`src/rtl/fx3_burst_writer_pkg.sv`:
```
// Shared constants for the FX3 slave-FIFO burst writer.
// State encoding and default packet framing parameters.
package fx3_burst_writer_pkg;

  localparam logic [1:0] ST_IDLE  = 2'd0;
  localparam logic [1:0] ST_ARM   = 2'd1;
  localparam logic [1:0] ST_BURST = 2'd2;
  localparam logic [1:0] ST_SHORT = 2'd3;

  localparam int DEF_PACKET_WORDS = 8192;
  localparam int DEF_WM_STOP      = 4;
  localparam int DEF_START_LEVEL  = 8192;

endpackage

```
`src/rtl/fx3_burst_writer.sv`:
```
// Streams FIFO words onto the FX3 GPIF-II bus in fixed-size packets,
// committing a short packet when capture stops mid-packet.
module fx3_burst_writer
  import fx3_burst_writer_pkg::*;
#(
  parameter int DATA_W       = 16,
  parameter int LEVEL_W      = 14,
  parameter int PACKET_WORDS = DEF_PACKET_WORDS,
  parameter int WM_STOP      = DEF_WM_STOP,
  parameter int START_LEVEL  = DEF_START_LEVEL
) (
  input  logic              clock,
  input  logic              nReset,
  input  logic [DATA_W-1:0] fifoData,
  input  logic              fifoEmpty,
  input  logic [LEVEL_W-1:0] fifoLevel,
  input  logic              fifoFull,
  input  logic              fx3_nReady,
  input  logic              fx3_th0Ready,
  input  logic              fx3_th0Watermark,
  output logic              fifoAck,
  output logic [DATA_W-1:0] fx3_data,
  output logic              fx3_nWrite,
  output logic              fx3_nShort,
  output logic              fx3_nError,
  output logic [15:0]       packetCount
);

  localparam int WC_W = $clog2(PACKET_WORDS + 1);
  localparam logic [WC_W-1:0] WC_LAST =
    WC_W'(PACKET_WORDS - 1);
  localparam logic [WC_W-1:0] WC_WM =
    WC_W'(PACKET_WORDS - WM_STOP);
  localparam logic [LEVEL_W-1:0] LVL_START =
    LEVEL_W'(START_LEVEL);

  logic [1:0]        r_state;
  logic [WC_W-1:0]   r_wordCount;
  logic              r_wmPrev;
  logic [DATA_W-1:0] r_data;
  logic              r_nWrite;
  logic              r_nShort;
  logic              r_nError;
  logic [15:0]       r_packetCount;

  logic w_pop;
  logic w_last;
  logic w_wmFall;
  logic w_wmErr;

  assign w_pop = nReset && (r_state == ST_BURST)
              && !fifoEmpty && !fx3_nReady;
  assign w_last   = (r_wordCount == WC_LAST);
  assign w_wmFall = r_wmPrev && !fx3_th0Watermark;
  // Late watermark is fine; early means FX3 buffers disagree with us
  assign w_wmErr  = w_wmFall && (r_state == ST_BURST)
                 && (r_wordCount < WC_WM);

  assign fifoAck     = w_pop;
  assign fx3_data    = r_data;
  assign fx3_nWrite  = r_nWrite;
  assign fx3_nShort  = r_nShort;
  assign fx3_nError  = r_nError;
  assign packetCount = r_packetCount;

  always_ff @(posedge clock) begin
    if (!nReset) begin
      r_state       <= ST_IDLE;
      r_wordCount   <= '0;
      r_wmPrev      <= 1'b1;
      r_data        <= '0;
      r_nWrite      <= 1'b1;
      r_nShort      <= 1'b1;
      r_nError      <= 1'b1;
      r_packetCount <= '0;
    end else begin
      r_wmPrev <= fx3_th0Watermark;
      r_nWrite <= !w_pop;
      r_nShort <= 1'b1;
      if (w_pop)
        r_data <= fifoData;
      if (fifoFull || w_wmErr)
        r_nError <= 1'b0;
      unique case (1'b1)
        (r_state == ST_IDLE): begin
          if (!fx3_nReady)
            r_state <= ST_ARM;
        end
        (r_state == ST_ARM): begin
          if (fx3_nReady) begin
            r_state <= ST_IDLE;
          end else if (!fx3_th0Ready
                    && fifoLevel >= LVL_START) begin
            r_state     <= ST_BURST;
            r_wordCount <= '0;
          end
        end
        (r_state == ST_BURST): begin
          if (w_pop) begin
            if (w_last) begin
              r_wordCount   <= '0;
              r_packetCount <= r_packetCount + 16'd1;
              r_state       <= ST_ARM;
            end else begin
              r_wordCount <= r_wordCount + 1'b1;
            end
          end else if (fx3_nReady) begin
            r_wordCount <= '0;
            if (r_wordCount != '0) begin
              r_nShort <= 1'b0;
              r_state  <= ST_SHORT;
            end else begin
              r_state <= ST_IDLE;
            end
          end
        end
        default: begin
          r_packetCount <= r_packetCount + 16'd1;
          r_state       <= ST_IDLE;
        end
      endcase
    end
  end

endmodule
```
`config.mk`:
```
export PLATFORM = asap7
export DESIGN_NAME = fx3_burst_writer
export DESIGN_NICKNAME = d
export VERILOG_FILES = /design/src/rtl/fx3_burst_writer_pkg.sv /design/src/rtl/fx3_burst_writer.sv
export SDC_FILE = /design/constraint.sdc
export NUM_CORES = 1
export LEC_CHECK = 0
export BUFFER_PORTS_ARGS = -buffer_cell BUFx2_ASAP7_75t_R
export CORE_ASPECT_RATIO = 0.8
export CORE_UTILIZATION = 40
export CORNER = BC
export CTS_CLUSTER_SIZE = 28
export DETAILED_ROUTE_END_ITERATION = 16
export PLACE_DENSITY = 0.66
export SYNTH_ARGS = -nofsm -noshare
export SYNTH_HDL_FRONTEND = slang
export SYNTH_SLANG_ARGS = --single-unit
export TNS_END_PERCENT = 1
```
`constraint.sdc`:
```
# times in ps, capacitances in fF
create_clock -name clock -period 220 [get_ports clock]
set_input_delay 22 -clock clock [delete_from_list [all_inputs] [get_ports clock]]
set_output_delay 22 -clock clock [all_outputs]
set_load 1 [all_outputs]
```
## Word-level counts from Yosys, hierarchy flattened

Cells that the tools add are included.

| storage, ports and cells | value |
|---|---|
| bits in registers | 52 |
| word-level logic and storage cells | 66 |
| output and inout bits | 36 |
| input port bits | 37 |

| cells by class | value |
|---|---|
| bitwise gates (word level) | 4 |
| mux-type cells | 18 |
| equality and inequality tests | 11 |
| magnitude comparators | 2 |
| reductions and logical operators | 21 |
| add/subtract/negate cells | 2 |

Operators with widths:

| kind | count |
|---|---|
| 2-to-1 mux 14 bit | 5 |
| 2-to-1 mux 16 bit | 2 |
| case mux 16 bit (2 select lines) | 1 |
| case mux 14 bit (2 select lines) | 1 |
| adder 16 x 1 -> 16 bit (second input constant) | 1 |
| adder 14 x 1 -> 14 bit (second input constant) | 1 |
| == test 14 x 13 -> 1 bit (second input constant) | 1 |
| greater-or-equal comparator 14 bit (second input constant) | 1 |
| less-than comparator 14 x 13 -> 1 bit (second input constant) | 1 |
| 2-to-1 mux 2 bit | 7 |
| nonzero test 14 bit | 1 |
| inequality test 2 bit (second input constant) | 4 |
| AND reduction 4 bit | 2 |
| logical AND 1 bit | 7 |
| inequality test 3 bit (second input constant) | 2 |
| case mux 2 bit (3 select lines) | 1 |
| zero test 1 bit | 5 |
| inverter 1 bit | 4 |
| OR reduction 4 bit | 1 |
| inequality test 3 x 2 -> 1 bit (second input constant) | 1 |
| AND reduction 3 bit | 1 |
| == test 2 x 1 -> 1 bit (second input constant) | 1 |
| == test 2 bit (second input constant) | 1 |
| zero test 2 bit | 1 |
| other kinds (5) | 5 |

## Logic depth before layout (Yosys ltp)

Gate-level depths: netlist (run 1).

| logic depth | value |
|---|---|
| word-level depth | 6 |
| gate-level depth with buffers | 8 |
| mapped depth without buffers | 6 |

## Worst setup path after synthesis (run 1)

Ideal clock, no wire load.

| timing path | value |
|---|---|
| path type | reg2reg |
| start point | reg r_wordCount[2] |
| end point | reg r_packetCount[3] (netlist: packetCount[3]) |
| cell stages (with the launch flop) | 7 |
| data arrival time | 203.1 ps |
| clock period less this slack | 218.0 ps |
| setup slack | 2.0 ps |
| path buffers | 1 |
| data required time | 205.1 ps |
| path through | DFFHQNx1 > OR4x1 > OR5x1 > BUFx6f > AOI211x1 > XNOR2x2 > AND2x4 |

| on the way | value |
|---|---|
| cells in the longest elaborated chain, start to end | 3 |

RTL lines:

| element | RTL line | RTL |
|---|---|---|
| start: declaration | fx3_burst_writer.sv:38 | `logic [WC_W-1:0] r_wordCount;` |
| start signal: assignment | fx3_burst_writer.sv:105 | `r_wordCount <= r_wordCount + 1'b1;` |
| == test 14 x 13 -> 1 bit | fx3_burst_writer.sv:53 | `assign w_last = (r_wordCount == WC_LAST);` |
| inequality test 2 bit (no source line) | - |  |
| AND reduction 3 bit (no source line) | - |  |
| end signal: assignment | fx3_burst_writer.sv:102 | `r_packetCount <= r_packetCount + 16'd1;` |
| end signal: assignment | fx3_burst_writer.sv:118 | `r_packetCount <= r_packetCount + 16'd1;` |
| end: declaration | fx3_burst_writer.sv:44 | `logic [15:0] r_packetCount;` |

No other way between the ends.
A chain may end at the register's enable or synchronous reset.

## Final worst setup path (run 1)

| timing path | value |
|---|---|
| start point | reg r_state[0] |
| end point | out fifoAck |

| on the way | value |
|---|---|
| cells in the longest elaborated chain, start to end | 4 |

RTL lines:

| element | RTL line | RTL |
|---|---|---|
| start: declaration | fx3_burst_writer.sv:37 | `logic [1:0] r_state;` |
| start signal: assignment | fx3_burst_writer.sv:68 | `r_state <= ST_IDLE;` |
| start signal: assignment | fx3_burst_writer.sv:87 | `r_state <= ST_ARM;` |
| start signal: assignment | fx3_burst_writer.sv:91 | `r_state <= ST_IDLE;` |
| == test 2 bit | fx3_burst_writer.sv:51 | `assign w_pop = nReset && (r_state == ST_BURST)` |
| logical AND 1 bit | fx3_burst_writer.sv:51 |  |
| logical AND 1 bit (2 in series) | fx3_burst_writer.sv:52 | `&& !fifoEmpty && !fx3_nReady;` |
| end: declaration | fx3_burst_writer.sv:21 | `output logic fifoAck,` |

No other way between the ends.

==> metrics, run 1 <==
leakage power=31.9 nW; routability cong.=about 0.56; overall global routing resource usage=around 6.5%; skew final=3.26 ps; Crit Path Category=flip-flop to primary output; reg2reg setup slack=14 ps; Port-buffer cells=59; pre-CTS setup slack=about 14 ps; Num CTS Buffers=5; clk slew on worst S/H paths=23 ps; hold path startpoint=fifoFull; Final Util=between 40 and 50%; Period minus WS final=about 210 ps; # setup viols final=0; Critical Path Start Type=flip-flop; Tcrit/Tclk final=97.4%; M2 Routed Length=327 um; number of fill cells in the layout=about 500; slew margin rel.=about four fifths; status=finished, final reports clean; critical path arrival=around 190 ps; post-synthesis cell type count=33; Die Y=10.8 um; ranking of synthesized cells by area=DFFHQNx1, OA211x2, INVx1; Vias=2,905; Final nets=420; actual slew at the worst max-slew pin=between 70 and 80 ps; share of layout cells above drive strength 1=between 40% and 50%; WL per Instance=1.64 um; post-route ant nets=0; row count=32; critical path endpoint category=primary output; IO Count=between 70 and 80; CTS tree=done; M3 wire len=between 300 and 400 um; global-route wire length before repair=approximately 1200 um; Peak Freq=~4700 MHz; Syn. warnings=1; gr ovfl total=0; largest net degree at the start of global routing=38; Synthesized Nets=around 350; antenna cells=0; DR pass1 iterations=4; syn avg cell area=0.125 um2; HPWL after DPL=roughly 540 um; Post-Syn Instances=about 310; power density over the cells=13,600 nW/um2; die width=roughly 13 um; Iter 0 DRT Violations=91; Clk Latency, worst-skew pair=45 ps; final wirelength=733 um; Hold Crit Depth=4; mapped cell area=38.4 um2; register area share after synthesis=about two fifths; Die ar.=between 100 and 150 um2; Final Worst Setup Slack=5.69 ps; top cell type's share of synthesized area=39.5%; asr flop ratio synth=0%; Yosys reg bits=52; vias in the first global route=about 2,700; Via density=~6.5; worst reg2reg path depth=6; Sum Neg Setup Slack=0 ps; Hold EP=fx3_nError; most common cell in the netlist=INVx1; # DRC=0; most frequent cells after synthesis=INVx1, DFFHQNx1, OA211x2; Final Hold Fails=0; ys flop type=DFFHQNx1; core area=about 94 um2; CP Max Fanout=17; CTS Buffer Depth=2; VDD IR-drop max=0.00673 V; Hold WC Path Type=input port to flip-flop; Max H-tree Level=2; clk sink count=52; starting utilization of the core area=40.8%; RR Endpoint=packetCount[9]; max cap viols=0; max-slew violations=0; RSZ-0062 raised after global routing=false; Area Overhead vs Synth=21.0%; R2R Path Start=r_wordCount[9]; data required time of the worst path=around 200 ps; WHS=0.846 ps; CTS root buf=BUFx4; WL M4=around 68 um; post-synth top area cell=DFFHQNx1
worst max-delay path, cell delays in order, from the launching register on:
cell and delay (ps):
DFFHQNx2 46, INVx2 12, OR5x1 35, INVx2 11, BUFx4f 20, BUFx2 18
worst max path at each step:
| stage | slack [ps] | start | endpoint |
|---|---|---|---|
| after floorplan | 2 | r_wordCount[2] | packetCount[3] |
| after global routing | 0.9 | r_state[0] | fifoAck |
| after CTS | 4 | r_state[0] | fifoAck |
| final | 6 | r_state[0] | fifoAck |
| after detailed placement | 14 | r_wordCount[9] | packetCount[11] |
| after global placement | 15 | r_wordCount[9] | packetCount[12] |
layout by cell type (no fill, tap or decap):
cell type and n:
AND3x1 15, OA21x2 5, AO21x1 14, AO32x1 1, OR2x2 24, AOI221x1 1, CKINVDCx5p33 1, BUFx2 62
OR5x1 5, AOI21x1 5, NAND2x1 8, OA31x2 1, DFFHQNx2 2, AND3x2 2, NOR3x1 2, AO211x2 1
DFFHQNx1 50, AND2x2 5, AND4x1 6, INVx5 2, BUFx4f 1, BUFx3 23, INVx1 59, OAI21x1 12
AND5x1 2, BUFx4 5, INVx2 2, AO31x2 5, OR2x4 1, OA211x2 26, OR3x1 18, XNOR2x2 2
AND2x4 2, NOR2x1 5, AOI211x1 3, OR4x1 6
area by class of cell:
class,instances,area (um2),area share (%)
multi-input cells,177,19.1,41.0
flip-flops and latches,52,15.2,32.7
repair buffers,86,6.65,14.3
inverters,61,2.70,5.80
well taps,64,1.87,4.01
clock inverters,3,0.525,1.13
clock buffers,5,0.510,1.10
through the flow:
| step | power (mW) | cells | area (um2) |
|---|---|---|---|
| floorplan | 0.430 | 308 | 38.4 |
| global placement | 0.445 | 434 | 44.9 |
| detailed placement | 0.445 | 434 | 44.9 |
| CTS | 0.638 | 448 | 46.5 |
| global route | 0.652 | 448 | 46.5 |
| finish | 0.635 | 448 | 46.5 |
state kept, by name, summed over array words and instances, names as in the netlist:
name         flops
fx3_data        16
fx3_nError       1
fx3_nShort       1
fx3_nWrite       1
packetCount     16
r_state          2
r_wmPrev         1
r_wordCount     14
logic make-up (layout without fill, tap and decap cells):
| kind of cell | Yosys count | after routing | share of synthesized area [%] |
|---|---|---|---|
| AND/OR/NAND/NOR | 101 | 101 | 24.8 |
| buffers and inverters | 79 | 155 | 10.9 |
| AO/OA/AOI/OAI | 74 | 74 | 24.0 |
| flip-flops | 52 | 52 | 39.5 |
| XOR/XNOR | 2 | 2 | 0.835 |
report_power, final:
group	total, mW	leakage, nW	switching [mW]	internal [mW]
Clock	0.200	0.638	0.132	0.0677
Sequential	0.362	8.53	0.00224	0.360
Combinational	0.0729	22.7	0.0396	0.0332
per-layer routing:
layer	GRT usage [%]	vias to the layer above	part of all wire, %
M1	-	1190	-
M2	16.0	1532	45
M3	11.6	151	42
M4	2.40	32	9.3
M5	1.92	0	3.5
M6	0	0	0
M7	0	-	0
repair_timing:
action / CTS / global route
hold endpoints to repair: 2 / 0
endpoints found under the setup margin: 1 / 1
setup buffers: 3 / 0
hold buffers: 3 / 0
pin swaps: 1 / 0
resized for setup: 2 / 1
Note: power is estimated with default switching activity, not from simulation.
==> run 2, diff against run 1 <==
PLACE_DENSITY = unset   (was 0.66)
RECOVER_POWER = 50   (was unset)
clock period = 250 ps   (was 220 ps; I/O delays follow)
==> metrics, run 2 (synthesis gave the netlist of run 1 again) <==
CTS Hold Bufs=2 (-1); WL per Instance=1.64 um (+0.46%); Critical Path, Cell by Cell=OR4x1 > OR5x1 > AOI211x1 > XNOR2x2 > AND2x4; HPWL after DPL=527 um (-2.9%); row count=32 (unchanged); number of fill cells in the layout=480 (-1.8%); commonest non-fill, non-tap cells in the layout=BUFx2, INVx1, DFFHQNx1; placed cell count=425 (-2.1%); WHS=1.81 ps (+0.963 ps); slew margin rel.=69.6% (-8.5 points); Switching Power=0.152 mW (-13%); Vias=2,780 (-4.3%); vias in the first global route=2,587 (-3.3%); Crit Path Category=flip-flop to flip-flop; skew final=3.24 ps (-0.0228 ps); Max H-tree Level=2 (unchanged); actual slew at the worst max-slew pin=97.1 ps (+27.1 ps); Clk Latency, worst-skew pair=44 ps (about the same); starting utilization of the core area=40.8% (unchanged); Die ar.=140 um2 (unchanged); Critical Path Start Type=flip-flop; critical path arrival=260 ps (+68 ps); CP Max Fanout=7 (-10); pre-CTS setup slack=24.3 ps (+9.95 ps); IO Count=73 (unchanged); register area=15.2 um2 (-0.19%); Tcrit/Tclk final=89.2%; share of layout cells above drive strength 1=42.3% (-2.5 points); most common cell after layout, fill and taps aside=BUFx2; Peak Freq=~4500 MHz; routability cong.=0.541 (-3.2%); CP max stage cell=OR5x1; reg2reg setup slack=27 ps (+13 ps); global-route wire length before repair=1160 um (-2.4%); Sum Neg Setup Slack=0 ps (unchanged); Final Worst Setup Slack=26.9 ps (+21.3 ps); max cap viols=0 (unchanged); power density over the cells=14,300 nW/um2 (+4.7%); # DRC=0 (unchanged); antenna cells=0 (unchanged); Port-buffer cells=59 (unchanged); CTS root buf=BUFx4; M3 wire len=288 um (-7.1%); DR pass1 iterations=3 (-1); overall global routing resource usage=6.34% (-0.18 points); Via density=6.39 (-1.4%); Comb pwr share=9.3% (-2.2 points); Post-CTS Setup Inserts=0 (-3); Sequential Power Share=48.7% (-8.4 points); Sw Ratio=23.2% (-4.2 points); M2 Routed Length=324 um (-0.92%); clk sink count=52 (unchanged); max-slew violations=0 (unchanged); Hold WC Path Type=input port to flip-flop; WL M4=73 um (+7.4%); Resize count post-CTS=0 (-2); data required time of the worst path=287 ps (+89 ps); Final Util=48.6% (-0.71 points); CTS Buffer Depth=2 (unchanged); Multi-input gate area=19.1 um2 (unchanged); Period minus WS final=approximately 220 ps; # setup viols final=0 (unchanged); Iter 0 DRT Violations=51 (-44%); largest net degree at the start of global routing=38 (unchanged); critical path endpoint category=flip-flop; clk slew on worst S/H paths=24 ps (about the same); RSZ-0062 raised after global routing=false; Clock Power Share=42.0% (+11 points); post-route ant nets=0 (unchanged); Die Y=10.8 um (unchanged); Final Hold Fails=0 (unchanged); die width=13.0 um (unchanged); core area=94.2 um2 (unchanged); Area Overhead vs Synth=19.3%; leakage power=30.7 nW (-3.6%); Num CTS Buffers=5 (unchanged); VDD IR-drop max=0.00633 V (-6.0%); status=finished, final reports clean; gr ovfl total=0 (unchanged); final wirelength=715 um (-2.5%); fin cells=435 (-2.9%); Final nets=407 (-3.1%); CTS tree=done; cell internal pwr=0.503 mW (+9.2%); largest stage delay on the critical path=52 ps (+6 ps)
-- run 2: cell count changes in the layout (fill, tap and decap cells not counted), moves of 2 or more --
cell	change
DFFHQNx2	-2
BUFx3	-15
INVx5	-2
BUFx24	+2
BUFx2	+2
DFFHQNx1	+2
-- run 2: layout make-up --
class | instances | share of cell area (%)
multi-input cells | 177 | 41.6
flip-flops and latches | 52 | 33.1
repair buffers | 73 | 12.0
inverters | 61 | 5.88
well taps | 64 | 4.07
clock buffers | 7 | 3.02
clock inverters | 1 | 0.318
-- run 2: final timing paths --
| kind | startpoint | end | depth (start not counted) |
|---|---|---|---|
| worst max-delay path | r_wordCount[7] | packetCount[3] | 5 |
| worst min-delay path | fx3_th0Watermark | r_wmPrev | 4 |
| worst max register to register | r_wordCount[7] | packetCount[3] | 5 |
| worst min register to register | packetCount[13] | packetCount[13] | 1 |
-- run 2: critical path, delay by kind of cell (launching register included) --
family           cells  cell delay (ps)
AO/OA/AOI/OAI        1               35
AND/OR/NAND/NOR      3               97
XOR/XNOR             1               30
flip-flops           1               52
-- run 2: per-stage QoR --
step           instance area, um2  power (mW)
6_report                     45.8       0.655
5_1_grt                      45.8       0.671
4_1_cts                      45.9       0.659
3_5_place_dp                 44.2       0.392
3_3_place_gp                 44.2       0.392
2_1_floorplan                38.4       0.378
-- run 2: power by group through the flow --
stage	Combinational [mW]	Clock, mW	Sequential [mW]
3_3_place_gp	0.0602	0	0.332
5_1_grt	0.0640	0.288	0.319
3_5_place_dp	0.0603	0	0.332
4_1_cts	0.0613	0.279	0.319
6_report	0.0609	0.275	0.319
2_1_floorplan	0.0474	0	0.331
-- run 2: layer usage --
layer  track usage (%)  part of all wire [%]
M4                2.49                    10
M3                10.9                    40
M5                2.14                   3.9
M2                15.7                    45
M6                   0                     0
M7                   0                     0
